`src/rtl/score_digit_scanner.sv`:
```
// Score-to-BCD converter and four-digit display scanner for the Snake game.
// Optional build macro: LEADING_ZERO_BLANK_EN blanks leading zeros in score mode.
module score_digit_scanner #(
    parameter int REFRESH_DIV = 100000,
    parameter int CNT_W       = 17
) (
    input  logic        i_Clk,
    input  logic        i_Reset,
    input  logic [13:0] i_Score,
    input  logic [1:0]  i_Mode,
    output logic [7:0]  o_Digit,
    output logic [3:0]  o_Anode,
    output logic        o_Busy
);

    typedef enum logic [1:0] {
        IDLE,
        SHIFT,
        DONE
    } state_t;

    localparam logic [CNT_W-1:0] DIV_LAST = CNT_W'(REFRESH_DIV - 1);
    localparam logic [13:0]      MAX_SCORE = 14'd9999;

    state_t      state_q, state_d;
    logic [CNT_W-1:0] cnt_q;
    logic [1:0]  idx_q;
    logic [13:0] lat_q, lat_d;
    logic [15:0] disp_q, disp_d;
    logic [15:0] bcd_q, bcd_d;
    logic [13:0] bin_q, bin_d;
    logic [3:0]  iter_q, iter_d;
    logic [7:0]  digit_q;
    logic [3:0]  anode_q;

    logic        tick;
    logic        score_ok;
    logic [1:0]  idx_nxt;
    logic [3:0]  nib;
    logic [7:0]  digit_nxt;
    logic [3:0]  anode_nxt;
    logic [15:0] bcd_adj;

    assign tick     = (cnt_q == DIV_LAST);
    assign score_ok = (i_Score <= MAX_SCORE);
    assign idx_nxt  = idx_q + 2'd1;

    // Refresh prescaler: one tick every REFRESH_DIV cycles
    always_ff @(posedge i_Clk or posedge i_Reset) begin
        if (i_Reset) begin
            cnt_q <= '0;
        end else if (tick) begin
            cnt_q <= '0;
        end else begin
            cnt_q <= cnt_q + CNT_W'(1);
        end
    end

    // Select the numeral nibble for the slot about to be shown
    always_comb begin
        nib = disp_q[3:0];
        unique case (idx_nxt)
            2'd0: nib = disp_q[3:0];
            2'd1: nib = disp_q[7:4];
            2'd2: nib = disp_q[11:8];
            2'd3: nib = disp_q[15:12];
            default: nib = disp_q[3:0];
        endcase
    end

    // Digit code and anode pattern for the next slot
    always_comb begin
        digit_nxt = 8'hFF;
        anode_nxt = ~(4'b0001 << idx_nxt);
        unique case (i_Mode)
            2'b00: begin
                if (!score_ok) begin
                    digit_nxt = 8'hFE;
                end else begin
                    digit_nxt = {4'h0, nib};
`ifdef LEADING_ZERO_BLANK_EN
                    if ((idx_nxt == 2'd3 && disp_q[15:12] == 4'h0) ||
                        (idx_nxt == 2'd2 && disp_q[15:8] == 8'h00) ||
                        (idx_nxt == 2'd1 && disp_q[15:4] == 12'h000)) begin
                        digit_nxt = 8'hFF;
                    end
`else
                    digit_nxt = {4'h0, nib};
`endif
                end
            end
            2'b01: begin
                unique case (idx_nxt)
                    2'd3: digit_nxt = 8'h11;
                    2'd2: digit_nxt = 8'h00;
                    2'd1: digit_nxt = 8'h0A;
                    2'd0: digit_nxt = 8'h0E;
                    default: digit_nxt = 8'hFF;
                endcase
            end
            2'b10: digit_nxt = 8'hFF;
            2'b11: digit_nxt = 8'hFE;
            default: digit_nxt = 8'hFF;
        endcase
    end

    // Scan registers: slot index, anode and digit all update on the tick
    always_ff @(posedge i_Clk or posedge i_Reset) begin
        if (i_Reset) begin
            idx_q   <= 2'd0;
            anode_q <= 4'b1111;
            digit_q <= 8'hFF;
        end else if (tick) begin
            idx_q   <= idx_nxt;
            anode_q <= anode_nxt;
            digit_q <= digit_nxt;
        end
    end

    // Double-dabble correction: add 3 to every nibble of 5 or more
    always_comb begin
        bcd_adj = bcd_q;
        for (int i = 0; i < 4; i++) begin
            if (bcd_q[i*4 +: 4] >= 4'd5) begin
                bcd_adj[i*4 +: 4] = bcd_q[i*4 +: 4] + 4'd3;
            end
        end
    end

    // Converter next state: latch a new score, shift 14 times, publish
    always_comb begin
        state_d = state_q;
        lat_d   = lat_q;
        disp_d  = disp_q;
        bcd_d   = bcd_q;
        bin_d   = bin_q;
        iter_d  = iter_q;
        unique case (state_q)
            IDLE: begin
                if (score_ok && i_Score != lat_q) begin
                    lat_d   = i_Score;
                    bcd_d   = '0;
                    bin_d   = i_Score;
                    iter_d  = '0;
                    state_d = SHIFT;
                end
            end
            SHIFT: begin
                {bcd_d, bin_d} = {bcd_adj, bin_q} << 1;
                iter_d = iter_q + 4'd1;
                if (iter_q == 4'd13) begin
                    state_d = DONE;
                end
            end
            DONE: begin
                disp_d  = bcd_q;
                state_d = IDLE;
            end
            default: state_d = IDLE;
        endcase
    end

    // Converter state registers
    always_ff @(posedge i_Clk or posedge i_Reset) begin
        if (i_Reset) begin
            state_q <= IDLE;
            lat_q   <= '0;
            disp_q  <= '0;
            bcd_q   <= '0;
            bin_q   <= '0;
            iter_q  <= '0;
        end else begin
            state_q <= state_d;
            lat_q   <= lat_d;
            disp_q  <= disp_d;
            bcd_q   <= bcd_d;
            bin_q   <= bin_d;
            iter_q  <= iter_d;
        end
    end

    assign o_Busy  = (state_q != IDLE);
    assign o_Digit = digit_q;
    assign o_Anode = anode_q;

endmodule

```
`config.mk`:
```
export PLATFORM = asap7
export DESIGN_NAME = score_digit_scanner
export DESIGN_NICKNAME = d
export VERILOG_FILES = /design/src/rtl/score_digit_scanner.sv
export SDC_FILE = /design/constraint.sdc
export NUM_CORES = 1
export LEC_CHECK = 0
export BUFFER_PORTS_ARGS = -buffer_cell BUFx2_ASAP7_75t_R
export CAP_MARGIN = 5
export CELL_PAD_IN_SITES_DETAIL_PLACEMENT = 0
export CELL_PAD_IN_SITES_GLOBAL_PLACEMENT = 1
export CORE_MARGIN = 1
export CORE_UTILIZATION = 50
export CORNER = TC
export CTS_BUF_LIST = BUFx8_ASAP7_75t_R
export DETAILED_ROUTE_END_ITERATION = 16
export MAX_ROUTING_LAYER = M5
export PLACE_DENSITY = 0.92
export SYNTH_ARGS = -nofsm -noshare
export SYNTH_HDL_FRONTEND = slang
export SYNTH_SLANG_ARGS = --single-unit
```
`constraint.sdc`:
```
# times in ps, capacitances in fF
create_clock -name i_Clk -period 895 [get_ports i_Clk]
set_clock_uncertainty 15 [all_clocks]
set_input_delay 89.5 -clock i_Clk [delete_from_list [all_inputs] [get_ports i_Clk]]
set_output_delay 89.5 -clock i_Clk [all_outputs]
set_load 1 [all_outputs]
```
`asap7_excerpts/config.mk`:
```
# Some lines of asap7/config.mk
# The design's config.mk overrides what is set with ?=.
export DONT_USE_CELLS          = *x1p*_ASAP7* *xp*_ASAP7*
export DONT_USE_CELLS          += SDF* ICG*
export IO_PLACER_H             ?= M4
export IO_PLACER_V             ?= M5
export MIN_ROUTING_LAYER       ?= M2
export MIN_CLK_ROUTING_LAYER   ?= M4
export MAX_ROUTING_LAYER       ?= M7
```
`asap7_excerpts/tech.lef`:
```
# Some lines of asap7/lef/asap7_tech_1x_201209.lef
LAYER M1
  TYPE ROUTING ;
  DIRECTION VERTICAL ;
  PITCH 0.036 ;
  WIDTH 0.018 ;
END M1
LAYER M2
  TYPE ROUTING ;
  DIRECTION HORIZONTAL ;
  WIDTH 0.018 ;
  PITCH 0.045 0.036 ;
END M2
LAYER M3
  TYPE ROUTING ;
  DIRECTION VERTICAL ;
  PITCH 0.036 ;
  WIDTH 0.018 ;
END M3
LAYER M4
  TYPE ROUTING ;
  DIRECTION HORIZONTAL ;
  PITCH 0.048 ;
  WIDTH 0.024 ;
END M4
LAYER M5
  TYPE ROUTING ;
  DIRECTION VERTICAL ;
  PITCH 0.048 ;
  WIDTH 0.024 ;
END M5
LAYER M6
  TYPE ROUTING ;
  DIRECTION HORIZONTAL ;
  PITCH 0.064 ;
  WIDTH 0.032 ;
END M6
LAYER M7
  TYPE ROUTING ;
  DIRECTION VERTICAL ;
  PITCH 0.064 ;
  WIDTH 0.032 ;
  TYPE ROUTING ;
  DIRECTION VERTICAL ;
END M7
# Some lines of asap7/lef/asap7sc7p5t_28_R_1x_220121a.lef
SITE asap7sc7p5t
  CLASS CORE ;
  SIZE 0.054 BY 0.270 ;
END asap7sc7p5t
```
`asap7_excerpts/setRC.tcl`:
```
# Some lines of asap7/setRC.tcl
# Resistance in kohm and capacitance in fF, per um of wire. Final timing uses extracted values instead.
set_layer_rc -layer M2 -resistance 4.62311E-02 -capacitance 1.84542E-01
set_layer_rc -layer M3 -resistance 3.63251E-02 -capacitance 1.53955E-01
set_layer_rc -layer M4 -resistance 2.03083E-02 -capacitance 1.89434E-01
set_layer_rc -layer M5 -resistance 1.93005E-02 -capacitance 1.71593E-01
set_layer_rc -layer M6 -resistance 1.18619E-02 -capacitance 1.76146E-01
set_layer_rc -layer M7 -resistance 1.25311E-02 -capacitance 1.47030E-01
set_wire_rc -signal -resistance 3.23151E-02 -capacitance 1.73323E-01
set_wire_rc -clock -resistance 5.13971E-02 -capacitance 1.44549E-01
```
`asap7_excerpts/cells.lib`:
```
/* Excerpt of the cell library that the flow read, with its values unchanged. It holds, for a
   selection of cell families, the type with the most instances after synthesis of the first run.
   Some cells of the worst setup path after layout of the first run are included. Some of that
   path's arcs have their delay table, in full. Of an arc's conditions, only those that set its
   delay on the path are kept. Units and nominal conditions, the same in each file, are given once.
   Everything else is left out. */
/* asap7/lib/NLDM/asap7sc7p5t_AO_RVT_TT_nldm_211120.lib.gz */
library (asap7sc7p5t_AO_RVT_TT_nldm_211120) {
  delay_model : table_lookup;
  capacitive_load_unit (1,ff);
  leakage_power_unit : "1pW";
  time_unit : "1ps";
  voltage_unit : "1V";
  nom_temperature : 25;
  nom_voltage : 0.7;
  operating_conditions (PVT_0P7V_25C) {
    process : 1;
    temperature : 25;
    voltage : 0.7;
  }
  cell (AO21x1_ASAP7_75t_R) {
    area : 0.08748;
    leakage_power () {
      value : 121.333;
    }
    pin (Y) {
      direction : output;
      function : "(A1 * A2) + (B)";
    }
    pin (A1) {
      direction : input;
      capacitance : 0.556025;
    }
    pin (A2) {
      direction : input;
      capacitance : 0.57002;
    }
    pin (B) {
      direction : input;
      capacitance : 0.570737;
    }
  }
}
/* asap7/lib/NLDM/asap7sc7p5t_INVBUF_RVT_TT_nldm_220122.lib.gz */
library (asap7sc7p5t_INVBUF_RVT_TT_nldm_211120) {
  cell (INVx1_ASAP7_75t_R) {
    area : 0.04374;
    leakage_power () {
      value : 51.1588;
    }
    pin (Y) {
      direction : output;
      function : "!A";
    }
    pin (A) {
      direction : input;
      capacitance : 0.619928;
    }
  }
}
/* asap7/lib/NLDM/asap7sc7p5t_OA_RVT_TT_nldm_211120.lib.gz */
library (asap7sc7p5t_OA_RVT_TT_nldm_211120) {
  cell (OA21x2_ASAP7_75t_R) {
    area : 0.10206;
    leakage_power () {
      value : 177.822;
    }
    pin (Y) {
      direction : output;
      function : "(A1 * B) + (A2 * B)";
    }
    pin (A1) {
      direction : input;
      capacitance : 0.554684;
    }
    pin (A2) {
      direction : input;
      capacitance : 0.584891;
    }
    pin (B) {
      direction : input;
      capacitance : 0.572654;
    }
  }
}
/* asap7/lib/NLDM/asap7sc7p5t_SEQ_RVT_TT_nldm_220123.lib */
library (asap7sc7p5t_SEQ_RVT_TT_nldm_220123) {
  cell (DFFASRHQNx1_ASAP7_75t_R) {
    area : 0.37908;
    leakage_power () {
      value : 288.555;
    }
    pin (QN) {
      direction : output;
      function : "IQN";
    }
    pin (CLK) {
      direction : input;
      capacitance : 0.462899;
    }
    pin (D) {
      direction : input;
      capacitance : 0.561679;
    }
    pin (RESETN) {
      direction : input;
      capacitance : 0.73979;
    }
    pin (SETN) {
      direction : input;
      capacitance : 1.07945;
    }
    ff (IQN,IQNN) {
      clear : "!SETN";
      clocked_on : "CLK";
      next_state : "!D";
      preset : "!RESETN";
    }
  }
}
/* asap7/lib/NLDM/asap7sc7p5t_SIMPLE_RVT_TT_nldm_211120.lib.gz */
library (asap7sc7p5t_SIMPLE_RVT_TT_nldm_211120) {
  lu_table_template (delay_template_7x7_x1) {
    variable_1 : input_net_transition;
    variable_2 : total_output_net_capacitance;
  }
  cell (NAND2x1_ASAP7_75t_R) {
    area : 0.08748;
    leakage_power () {
      value : 91.2355;
    }
    pin (Y) {
      direction : output;
      function : "(!A) + (!B)";
      timing () {
        related_pin : "A";
        timing_sense : negative_unate;
        timing_type : combinational;
        cell_rise (delay_template_7x7_x1) {
          index_1 ("5, 10, 20, 40, 80, 160, 320");
          index_2 ("0.72, 1.44, 2.88, 5.76, 11.52, 23.04, 46.08");
          values ( \
            "10.3771, 13.3413, 19.1228, 30.5845, 53.379, 98.8811, 189.833", \
            "12.0925, 15.154, 20.9162, 32.3863, 55.2153, 100.62, 191.583", \
            "15.7507, 18.7545, 24.5881, 36.0576, 58.8838, 104.254, 195.214", \
            "21.3315, 25.3203, 32.1452, 43.7216, 66.2966, 111.945, 202.613", \
            "29.1912, 34.8475, 43.9521, 58.3469, 81.6269, 126.7, 217.199", \
            "40.4332, 48.1528, 60.5689, 80.4883, 110.823, 157.212, 247.532", \
            "57.4361, 67.6185, 84.5849, 111.54, 153.242, 214.379, 309.309" \
          );
        }
      }
    }
    pin (A) {
      direction : input;
      capacitance : 0.990183;
    }
    pin (B) {
      direction : input;
      capacitance : 0.990331;
    }
  }
  cell (OR4x1_ASAP7_75t_R) {
    area : 0.10206;
    pin (Y) {
      direction : output;
      function : "(A) + (B) + (C) + (D)";
      timing () {
        related_pin : "C";
        timing_sense : positive_unate;
        timing_type : combinational;
        cell_fall (delay_template_7x7_x1) {
          index_1 ("5, 10, 20, 40, 80, 160, 320");
          index_2 ("0.72, 1.44, 2.88, 5.76, 11.52, 23.04, 46.08");
          values ( \
            "35.9731, 40.037, 46.6531, 57.6871, 77.3839, 115.103, 189.812", \
            "37.0221, 41.0928, 47.6996, 58.7343, 78.4318, 116.153, 190.878", \
            "39.0437, 43.1296, 49.7185, 60.7637, 80.4681, 118.192, 192.902", \
            "42.902, 46.9748, 53.553, 64.5761, 84.3151, 121.999, 196.723", \
            "48.9047, 53.1594, 59.9944, 71.2785, 91.1183, 128.847, 203.599", \
            "57.799, 62.252, 69.3914, 80.9664, 101.113, 139.253, 214.079", \
            "72.4638, 77.395, 85.0351, 97.0847, 117.632, 155.857, 231.049" \
          );
        }
      }
    }
    pin (A) {
      direction : input;
      capacitance : 0.596175;
    }
    pin (B) {
      direction : input;
      capacitance : 0.551855;
    }
    pin (C) {
      direction : input;
      capacitance : 0.547777;
    }
    pin (D) {
      direction : input;
      capacitance : 0.567232;
    }
  }
  cell (XNOR2x2_ASAP7_75t_R) {
    area : 0.16038;
    pin (Y) {
      direction : output;
      function : "(A * B) + (!A * !B)";
      timing () {
        related_pin : "B";
        timing_sense : negative_unate;
        timing_type : combinational;
        when : "!A";
        cell_fall (delay_template_7x7_x1) {
          index_1 ("5, 10, 20, 40, 80, 160, 320");
          index_2 ("1.44, 2.88, 5.76, 11.52, 23.04, 46.08, 92.16");
          values ( \
            "34.1295, 37.7838, 43.7251, 54.0229, 73.1925, 110.789, 185.707", \
            "35.6131, 39.2336, 45.1802, 55.4651, 74.6497, 112.252, 187.178", \
            "38.2382, 41.883, 47.8217, 58.1077, 77.2829, 114.908, 189.825", \
            "42.1618, 45.8018, 51.7357, 62.0223, 81.1895, 118.785, 193.701", \
            "47.7911, 51.4048, 57.3205, 67.564, 86.7248, 124.338, 199.27", \
            "55.7011, 59.3283, 65.2642, 75.5284, 94.6766, 132.29, 207.137", \
            "66.5066, 70.1011, 76.0546, 86.3914, 105.582, 143.169, 218.006" \
          );
        }
      }
    }
    pin (A) {
      direction : input;
      capacitance : 0.972655;
    }
    pin (B) {
      direction : input;
      capacitance : 0.940348;
    }
  }
}
```
==> Use of the excerpt's cells after synthesis of the first run <==
{ "synth_cell_usage": {"columns": ["cell", "count", "area_um2"], "rows": [
  ["DFFASRHQNx1", 95, 36.013],
  ["NAND2x1", 60, 5.249],
  ["INVx1", 57, 2.493],
  ["OA21x2", 39, 3.980],
  ["AO21x1", 38, 3.324],
  ["XNOR2x2", 22, 3.528],
  ["OR4x1", 10, 1.021],
  ["other types (22)", 189, 19.275],
  ["total", 510, 74.883]
]} }

==> Worst setup path after layout of the first run, arc by arc <==
Extracted parasitics: loads include the wires, and delays are computed at the effective capacitance, not at the whole load.
{ "layout_path_start": {"path_kind": "reg-to-reg", "launch_clk_at_ps": 55.1} }
{ "layout_path_arcs": {"columns": ["cell", "pins", "edges", "wire_delay_in_ps", "input_transition_ps", "fanout", "load_fF", "arc_delay_ps"], "rows": [
  ["DFFASRHQNx1", "CLK->QN", "rise->rise", 0.0, 18.8, 2, 3.05, 70.3],
  ["XNOR2x2", "B->Y", "rise->fall", 0.7, 41.5, 1, 0.92, 41.0],
  ["OR4x1", "D->Y", "fall->fall", 0.1, 10.3, 1, 0.71, 37.7],
  ["OR4x1", "C->Y", "fall->fall", 0.1, 13.7, 29, 21.41, 108.5],
  ["NAND2x1", "A->Y", "fall->rise", 5.3, 163.5, 27, 20.22, 144.1],
  ["OA211x2", "A2->Y", "rise->rise", 8.6, 214.0, 1, 0.62, 55.4]
]} }
{ "layout_capture": {"arrival_ps": 527.0, "t_required_ps": 916.1, "setup_slack_ps": 389.1} }

==> results of run 1 <==
==> power by group through the flow <==
stage,registers (mW),clock network (mW),logic (mW)
after floorplan,0.193,0,0.184
after global placement,0.212,0,0.175
after detailed placement,0.213,0,0.178
after CTS,0.211,0.0826,0.179
after global routing,0.214,0.0864,0.188
final,0.211,0.0815,0.179
==> area by class of cell <==
class,count,share of cell area [%]
tie,95,4.969
inverter,57,3.016
sequential,95,43.06
tap,90,3.138
multi-input combinational,322,40.39
timing repair buffer,33,2.929
clock inverter,6,0.4010
clock buffer,10,2.092
==> cells by family after synthesis <==
logic type	synth area share, %
compound gates	22.37
flops	48.09
buf+inv	6.737
xor+xnor	5.354
other cells	0.05841
simple gates	17.39
==> stage by stage <==
stage	area [µm²]	power [mW]	setup WS [ps]	instances
6_report	83.63	0.4716	389.1	708
5_1_grt	83.63	0.4881	381.1	708
4_1_cts	83.63	0.4720	400.9	708
3_5_place_dp	81.55	0.3913	356.4	692
3_3_place_gp	81.55	0.3869	361.2	692
2_1_floorplan	78.99	0.3765	412.6	604
==> layer usage <==
layer  part of all wire [%]  vias to the layer above  global-route usage (%)
M7                        0                        -                       -
M5                      2.4                        0                   2.748
M1                        -                     1831                       -
M3                       51                      251                   16.49
M4                      8.2                       30                   1.617
M2                       39                     2779                   20.25
M6                        0                        0                       -
==> worst max-delay path, delay by kind of cell (launching register included) <==
kind	cells	cell delay, ps
XOR/XNOR	1	41
AND/OR/NAND/NOR	3	290
flip-flops	1	70
AO/OA/AOI/OAI	1	55
==> sequential cells by signal (all words and copies together), names as in the netlist <==
register,flops
bin_q,14
bcd_q,16
lat_q,14
o_Digit,6
state_q,2
iter_q,4
o_Anode,4
idx_q,2
disp_q,16
cnt_q,17
==> worst paths after layout <==
| path | startpoint | to | slack, ps |
|---|---|---|---|
| max | lat_q[13] | bin_q[1] | 389 |
| min | i_Reset | lat_q[13] | 37 |
| max reg2reg | lat_q[13] | bin_q[1] | 389 |
| min reg2reg | disp_q[14] | disp_q[14] | 42 |
| max in group asynchronous | i_Reset | o_Anode[1] | 632 |
| min in group i_Clk | disp_q[14] | disp_q[14] | 42 |
==> layout by cell type, fill, tap and decap left out, types with 14 or more instances in the layout <==
cell	instances
OA21x2	39
AND3x1	14
OA211x2	23
INVx1	58
NAND2x1	60
OR3x1	17
AOI21x1	23
TIEHIx1	95
BUFx2	30
DFFASRHQNx1	95
XNOR2x2	22
AO21x1	38
==> impl_metrics.py, run 1 <==
metrics = {
    "synthesis": {
        "synth_cells": 510,
        "ys_seq_area_share_pct": 48.09,
        "synthArstFlopShare_pct": 100.0,
        "ys_ff_latch": 95,
        "synthDistinctLibCells": 29,
        "yosysTopAreaCell": "DFFASRHQNx1",
        "yosys_warnings": 1,
        "avgSynthCellArea_um2": 0.1468,
        "synth_area_um2": 74.88,
        "synth_common_cells": "DFFASRHQNx1, NAND2x1, INVx1",
        "synth.most_common_cell": "DFFASRHQNx1",
        "netlist_top_cells_area": "DFFASRHQNx1, NAND2x1, OA21x2",
        "synth_flop_cell": "DFFASRHQNx1",
        "synth_top_area_share_pct": 48.09,
    },
    "clock_network": {
        "h-tree-depth": 3,
        "hold_buffers": 0,
        "cts_tree": "built",
        "cts_root_buffer": "BUFx8",
        "clkLatencyLatePin_ps": 56,
        "cts.sinks": 95,
        "cts_setup_buffers": 0,
        "cts_resized": 0,
        "cts_buffer_depth": 2,
        "cts_buffers": 9,
        "clk_pin_slew_worst_paths_ps": 19,
    },
    "routing": {
        "avgViaCountPerCell": 6.908,
        "drt_iter0_markers": 128,
        "antenna_left": 0,
        "detail_route.wl_per_cell_um": 1.845,
        "vias": 4891,
        "dr.pass1.iters": 4,
        "wl_m4_um": 107,
        "routed_wl_um": 1306,
        "wl_m3_um": 663,
        "route.detailed.drc": 0,
        "m2Wirelength_um": 503,
    },
    "layout": {
        "n_antenna_cell": 0,
        "register_area_um2": 36.01,
        "area_growth_pct": 11.68,
        "multi_input_area_um2": 33.78,
        "drive_gt1_share_pct": 25.08,
        "final_core_util_pct": 56.40,
        "layout.nets": 631,
        "num-fill-cells": 757,
    },
    "critical_path": {
        "critPathSlowestCell": "NAND2x1",
        "endpoint_kind": "flip-flop",
        "path_cells": "XNOR2x2 -> OR4x1 -> OR4x1 -> NAND2x1 -> OA211x2",
        "cp_common_cell": "OR4x1",
        "start_kind": "flip-flop",
        "critPathMaxFanout": 29,
        "ff2ff_path_depth": 5,
        "slowest_delay_ps": 144,
        "crit_arrival_ps": 527,
        "cp.required_ps": 916,
        "critical_path_class": "flip-flop to flip-flop",
    },
    "global_routing": {
        "grt_first_pass_wirelength_um": 2164,
        "grt-ovfl-total": 0,
        "grt_pass1_vias": 4472,
        "grt_max_degree": 53,
        "track_usage_pct": 10.90,
    },
    "pwr": {
        "p_clk_share_pct": 17.3,
        "p_switching_mw": 0.1733,
        "seqPwrFrac_pct": 44.7,
        "powerDensity_nw_per_um2": 5639,
        "switching_share_pct": 36.75,
        "p_leak_nw": 55.40,
        "ir_worst_vdd_mv": 1.828,
        "p_int_mw": 0.2982,
        "pwr-share-comb_pct": 38.0,
    },
    "floorplanning": {
        "rows": 45,
        "die_w_um": 14.24,
        "start_util_pct": 50.50,
        "coreArea_um2": 148.3,
        "die_area_um2": 202.7,
        "pin_count": 31,
        "die_h_um": 14.24,
    },
    "placed_design": {
        "dpl.hpwl_um": 917.7,
        "gp_congestion": 0.6257,
        "place.port_buffers": 30,
    },
    "sta": {
        "worst_pin_slew_ps": 214.0,
        "finalSetupTns_ps": 0,
        "setup_viol": 0,
        "min_period_over_period_pct": 56.52,
        "fmax_ghz": 1.977,
        "slew_viol_final": 0,
        "max_slew_margin_pct": 33.13,
        "rsz0062_at_grt": "no",
        "fin_hold_ws_ps": 37.28,
        "final_hold_viol_count": 0,
        "min_period_ps": 505.9,
    },
    "flow_run": {
        "maxCapViolations": 0,
    },
    "hold_path": {
        "hold_class": "primary input to async pin",
    },
    "run_status": {
        "status": "finished, final reports clean",
    },
}
(Power assumes the default switching activity.)
==> inputs of run 2 (changes only) <==
ABC_AREA = 1   (was default)
CORE_UTILIZATION = 46   (was 50)
PLACE_DENSITY = 0.91   (was 0.92)
clock period = 420 ps   (was 895 ps; I/O delays follow)
==> run 2 against run 1 <==
  * The flow now finishes with violations (hold timing)
  * Die area is 22% higher
  * Clock-buffer cell count is the same
  * Power rose to 2.5 times the previous value
  * Global-route usage shrank 1.6 points
  * First-iteration DRC count rose by 33%
  * Sequential share of layout area fell by 5.7 points
  * Critical path depth grew 2
  * Synthesized area is 16% higher
  * Maximum frequency increased by 56%
  * Critical endpoint is now lat_q[6]
  * Cell count up 23%
  * Largest power group is now combinational logic
  * Via count is 10% higher
==> impl_metrics.py, run 2 <==
metrics = {
    "critical_path": {
        "crit_arrival_ps": 346,
        "cp.required_ps": 441,
        "endpoint_kind": "flip-flop",
        "start_kind": "flip-flop",
        "path_cells": "XOR2x2 -> NAND2x1 -> NOR2x1 -> NAND2x1 -> OAI21x1 -> NOR3x1 -> NOR2x1",
        "critPathSlowestCell": "DFFASRHQNx1",
        "slowest_delay_ps": 91,
        "critPathMaxFanout": 14,
        "critical_path_class": "flip-flop to flip-flop",
    },
    "routing": {
        "dr.pass1.iters": 3,
        "route.detailed.drc": 0,
        "avgViaCountPerCell": 6.209,
        "drt_iter0_markers": 170,
        "detail_route.wl_per_cell_um": 1.588,
        "m2Wirelength_um": 578,
        "vias": 5389,
        "antenna_left": 0,
        "routed_wl_um": 1378,
        "wl_m4_um": 93,
        "wl_m3_um": 668,
    },
    "synthesis": {
        "synth_xor_area_share_pct": 5.548,
        "netlist_top_cells_area": "DFFASRHQNx1, OAI21x1, NOR2x1",
        "synthAdderAreaFrac_pct": 0,
        "ys_seq_area_share_pct": 41.40,
        "synthDistinctLibCells": 29,
        "synth_flop_cell": "DFFASRHQNx1",
        "synth_common_cells": "INVx1, DFFASRHQNx1, NOR2x1",
        "synth.most_common_cell": "INVx1",
        "yosysTopAreaCell": "DFFASRHQNx1",
        "synthArstFlopShare_pct": 100.0,
        "synth_comb_area_leader": "simple AND/OR/NAND/NOR gates",
        "synth_cells": 648,
        "synth_compound_area_share_pct": 19.01,
        "ys_ff_latch": 95,
        "avgSynthCellArea_um2": 0.1342,
        "synth_area_um2": 86.98,
        "synth_top_area_share_pct": 41.40,
        "synth_simple_gate_area_share_pct": 24.99,
        "yosys_warnings": 1,
    },
    "sta": {
        "fin_hold_ws_ps": -3.829,
        "setup_viol": 0,
        "worst_pin_slew_ps": 239.0,
        "final_hold_viol_count": 1,
        "min_period_over_period_pct": 77.32,
        "slew_viol_final": 0,
        "fmax_ghz": 3.079,
        "finalSetupTns_ps": 0,
        "rsz0062_at_grt": "no",
        "min_period_ps": 324.8,
        "max_slew_margin_pct": 25.32,
    },
    "pwr": {
        "powerDensity_nw_per_um2": 12320,
        "ir_worst_vdd_mv": 3.389,
        "total_power_mw": 1.188,
        "p_leak_nw": 62.47,
    },
    "layout": {
        "area_growth_pct": 10.81,
        "final_area_um2": 96.39,
        "reg.largest.list": "cnt_q: 17 flops, bcd_q: 16 flops, disp_q: 16 flops",
        "layout.nets": 781,
        "register_area_um2": 36.01,
        "drive_gt1_share_pct": 16.15,
        "max_flop_register": "cnt_q",
        "multi_input_area_um2": 43.10,
        "final_cell_mix": "INVx1, DFFASRHQNx1, TIEHIx1",
        "largest_register_ffs": 17,
        "n_antenna_cell": 0,
        "num-fill-cells": 991,
        "final_common_cell": "INVx1",
    },
    "floorplanning": {
        "die_area_um2": 248.1,
        "rows": 50,
        "die_w_um": 15.75,
        "start_util_pct": 46.98,
        "die_h_um": 15.75,
        "coreArea_um2": 185.2,
        "pin_count": 31,
    },
    "global_routing": {
        "grt-ovfl-total": 0,
        "grt_pass1_vias": 4961,
        "grt_max_degree": 62,
        "track_usage_pct": 9.349,
        "grt_first_pass_wirelength_um": 2322,
    },
    "clock_network": {
        "clk_pin_slew_worst_paths_ps": 18,
        "clkLatencyLatePin_ps": 56,
        "cts.sinks": 95,
        "h-tree-depth": 3,
        "cts_buffer_depth": 2,
        "cts_buffers": 9,
        "cts_root_buffer": "BUFx8",
        "cts_tree": "built",
    },
    "hold_path": {
        "hold_class": "primary input to async pin",
    },
    "placed_design": {
        "dpl.hpwl_um": 1031,
        "dpl_cell_area_um2": 93.98,
        "gp_congestion": 0.6209,
        "place.port_buffers": 30,
    },
    "run_status": {
        "status": "finished, violations left",
        "violations": "hold timing",
    },
    "flow_run": {
        "maxCapViolations": 0,
    },
}
[run 2: cell count changes after synthesis, sizes merged, moves of 9 or more]
cell | previous run | this run
NOR2 | 12 | 82
OAI21 | 12 | 75
INV | 57 | 111
OA21 | 39 | 12
OA211 | 23 | 0
NAND3 | 0 | 19
XOR2 | 3 | 22
XNOR2 | 22 | 8
AOI21 | 23 | 12
NAND2 | 60 | 71
OR4 | 10 | 0
AND2 | 12 | 21
[run 2: timing repair]
item,in CTS,in global routing
hold buffers,3,0
hold endpoints to repair,3,0
gates resized for setup,0,0
setup buffers,0,0
[run 2: kinds of logic (layout without fill, tap and decap cells)]
family,count (synthesis),after routing
buffers and inverters,141,167
flip-flops,95,95
XOR/XNOR,30,30
AND/OR/NAND/NOR,229,229
other,1,95
AO/OA/AOI/OAI,152,152
[run 2: area by class of cell]
class / instances / area share (%)
clock buffer: 10 / 1.815
tap: 100 / 3.025
sequential: 95 / 37.36
tie: 95 / 4.311
timing repair buffer: 40 / 3.192
multi-input combinational: 411 / 44.71
clock inverter: 6 / 0.4538
inverter: 111 / 5.128
[run 2: stage by stage]
| stage | utilization, % | instances | setup slack, ps | hold WS [ps] |
|---|---|---|---|---|
| 2_1_floorplan | - | 742 | 127.1 | 35.10 |
| 4_1_cts | 52.06 | 868 | 94.03 | 0.1314 |
| 5_1_grt | 52.06 | 868 | 83.52 | 2.134 |
| 3_3_place_gp | 50.76 | 849 | 97.47 | 37.28 |
| 6_report | 52.06 | 868 | 95.24 | -3.829 |
| 3_5_place_dp | 50.76 | 849 | 93.99 | 37.77 |
[run 2: worst max-delay path: cells and delay by family, from the launching register on]
family / cells / cell delay (ps)
DFF: 1 / 91
AOI/OAI and AO/OA: 1 / 70
xor gates and xnor gates: 1 / 49
and+or+nand+nor: 5 / 80
[run 2: worst paths after layout]
kind                              end  slack, ps        from  cells after the start
max                          lat_q[6]         95    lat_q[7]                      7
min in group i_Clk           lat_q[1]          2  i_Score[1]                      3
min                          lat_q[7]         -4     i_Reset                      2
min reg2reg                  cnt_q[0]         40    cnt_q[0]                      0
max reg2reg                  lat_q[6]         95    lat_q[7]                      7
max in group asynchronous  o_Anode[1]        278     i_Reset                      2
[run 2: routing by layer]
metal	GRT usage, %	vias to the layer above	part of all wire (%)
M4	1.213	34	6.7
M6	-	0	0
M1	-	2160	-
M5	2.489	0	2.7
M3	13.66	192	48
M2	17.88	3003	42
M7	-	-	0
[run 2: report_power, final]
group          internal (mW)  switching (mW)
sequential             0.336          0.0836
clock                 0.0865          0.0943
combinational          0.248           0.340
==> inputs of run 3 (changes only) <==
ABC_AREA = 0   (was 1)
CORE_UTILIZATION = 47   (was 46)
clock period = 263 ps   (was 420 ps; I/O delays follow)
==> run 3 against run 2 <==
  * The flow finishes with violations (setup timing)
  * Clock-buffer cell count up 2
  * Worst hold slack better by 5.4 ps
  * Design area down 2.7%
  * Largest cell class is now registers
  * First-iteration DRC count down 32%
  * Critical path depth down 1
  * Critical endpoint is now bcd_q[15]
==> impl_metrics.py, run 3 (synthesis gave the netlist of run 1 again) <==
metrics = {
    "run_status": {
        "status": "finished, violations left",
        "violations": "setup timing",
    },
    "sta": {
        "final_hold_viol_count": 0,
        "min_period_over_period_pct": 121.4,
        "slew_viol_final": 0,
        "min_period_ps": 319.4,
        "setup_ws_ps": -56.39,
        "fmax_ghz": 3.131,
        "worst_pin_slew_ps": 112.0,
        "rsz0062_at_grt": "yes",
        "setup_viol": 70,
        "fin_hold_ws_ps": 1.547,
        "max_slew_margin_pct": 64.99,
    },
    "layout": {
        "reg.largest.list": "cnt_q: 17 flops, bcd_q: 16 flops, disp_q: 16 flops",
        "final_area_um2": 93.78,
        "final_cell_mix": "DFFASRHQNx1, TIEHIx1, BUFx3",
        "n_antenna_cell": 0,
        "max_flop_register": "cnt_q",
        "layout.nets": 730,
        "area_growth_pct": 25.23,
        "drive_gt1_share_pct": 36.54,
        "largest_register_ffs": 17,
        "final_core_util_pct": 60.01,
    },
    "placed_design": {
        "gp_congestion": 0.5952,
        "dpl_cell_area_um2": 88.89,
        "place.port_buffers": 30,
        "dpl.hpwl_um": 1040,
    },
    "critical_path": {
        "critical_path.reg2reg.endpoint": "bcd_q[15]",
        "critPathMaxFanout": 12,
        "cp.required_ps": 282,
        "r2r-start": "lat_q[8]",
        "reg2reg_slack_ps": -56,
        "start_kind": "flip-flop",
        "critical_path_class": "flip-flop to flip-flop",
        "crit_arrival_ps": 338,
        "endpoint_kind": "flip-flop",
        "ff2ff_path_depth": 6,
    },
    "hold_path": {
        "hp-start": "i_Score[10]",
        "hold_class": "primary input to flip-flop",
        "min_to": "lat_q[10]",
        "min_path_cells": 3,
    },
    "flow_run": {
        "maxCapViolations": 0,
    },
    "pwr": {
        "p_switching_mw": 0.6074,
        "switching_share_pct": 35.46,
        "p_clk_share_pct": 17.6,
        "total_power_mw": 1.713,
        "powerDensity_nw_per_um2": 18260,
        "seqPwrFrac_pct": 40.8,
        "p_leak_nw": 74.64,
        "p_int_mw": 1.105,
        "pwr-share-comb_pct": 41.7,
        "ir_worst_vdd_mv": 5.709,
    },
    "clock_network": {
        "cts_buffer_depth": 2,
        "h-tree-depth": 3,
        "cts_root_buffer": "BUFx8",
        "clkLatencyLatePin_ps": 55,
        "cts.sinks": 95,
        "cts_tree": "built",
        "clk_pin_slew_worst_paths_ps": 18,
        "cts_buffers": 9,
    },
    "global_routing": {
        "grt_max_degree": 48,
        "track_usage_pct": 10.95,
        "grtUsagem4_pct": 1.731,
        "gr-max-usage-layer": "M2",
        "grt-ovfl-total": 0,
        "grt_pass1_vias": 5086,
        "use_m3_pct": 17.48,
        "grt_use_m2_pct": 18.96,
        "grt_first_pass_wirelength_um": 2342,
    },
    "floorplanning": {
        "start_util_pct": 47.92,
        "rows": 46,
        "die_w_um": 14.62,
        "die_h_um": 14.62,
        "pin_count": 31,
        "coreArea_um2": 156.3,
        "die_area_um2": 213.8,
    },
    "routing": {
        "vias": 5357,
        "route.detailed.drc": 0,
        "dr.pass1.iters": 4,
        "antenna_left": 0,
        "routed_wl_um": 1424,
        "avgViaCountPerCell": 6.622,
        "detail_route.wl_per_cell_um": 1.760,
        "drt_iter0_markers": 116,
    },
}
==> run 3: cell types whose count changed in the layout (fill, tap and decap cells not counted), moves of 14 or more <==
cell     change
NAND3x1     -19
INVx1       -51
OAI21x1     -63
BUFx6f      +17
OA21x2      +27
XNOR2x2     +14
XOR2x2      -18
OA211x2     +23
BUFx3       +62
NOR2x1      -70
==> run 3: repair_timing <==
action,in CTS,in global routing
hold buffers,13,2
gates resized for setup,11,4
pin swaps,12,5
setup buffers,7,2
endpoints found under the hold margin,38,2
gates cloned,3,0
endpoints found under the setup margin,68,71
==> run 3: final cells by class <==
| class | instances | area, µm² |
|---|---|---|
| timing repair buffer | 132 | 11.93 |
| clock inverter | 4 | 0.2333 |
| tie | 95 | 4.155 |
| sequential | 95 | 36.01 |
| clock buffer | 12 | 2.100 |
| inverter | 57 | 2.552 |
| fill | 761 | 62.49 |
| tap | 92 | 2.683 |
| multi-input combinational | 322 | 34.12 |
==> run 3: worst max path at each step <==
stage,cells past startpoint,to,start
4_1_cts,6,bcd_q[15],lat_q[13]
2_1_floorplan,5,cnt_q[15],cnt_q[0]
3_3_place_gp,5,cnt_q[15],cnt_q[2]
6_report,6,bcd_q[15],lat_q[8]
3_5_place_dp,5,cnt_q[15],cnt_q[2]
5_1_grt,6,bcd_q[13],lat_q[8]
==> run 3: metrics by stage <==
| stage | std cells | setup TNS (ps) | worst slack (ps) |
|---|---|---|---|
| after floorplan | 604 | -2644 | -78.50 |
| after global placement | 767 | -2584 | -56.26 |
| after detailed placement | 767 | -2818 | -59.96 |
| after CTS | 806 | -2847 | -54.35 |
| after global routing | 809 | -3316 | -59.81 |
| final | 809 | -2942 | -56.39 |
==> run 3: power groups by stage <==
| stage | sequential (mW) | combinational, mW | clock (mW) |
|---|---|---|---|
| 2_1_floorplan | 0.655 | 0.634 | 0 |
| 3_3_place_gp | 0.701 | 0.684 | 0 |
| 3_5_place_dp | 0.707 | 0.697 | 0 |
| 4_1_cts | 0.698 | 0.711 | 0.303 |
| 5_1_grt | 0.707 | 0.743 | 0.315 |
| 6_report | 0.698 | 0.714 | 0.301 |
==> run 3: worst max-delay path: stages (launching register included) <==
cell,delay (ps)
DFFASRHQNx1,64
XNOR2x2,39
OR4x1,38
OR4x2,58
AO21x2,35
BUFx6f,25
OAI21x1,17
==> run 3: layer usage <==
layer / wire [µm] / vias up
M5: 40 / 0
M6: 0 / 0
M2: 542 / 2997
M3: 725 / 289
M1: - / 2029
M4: 116 / 42
M7: 0 / -
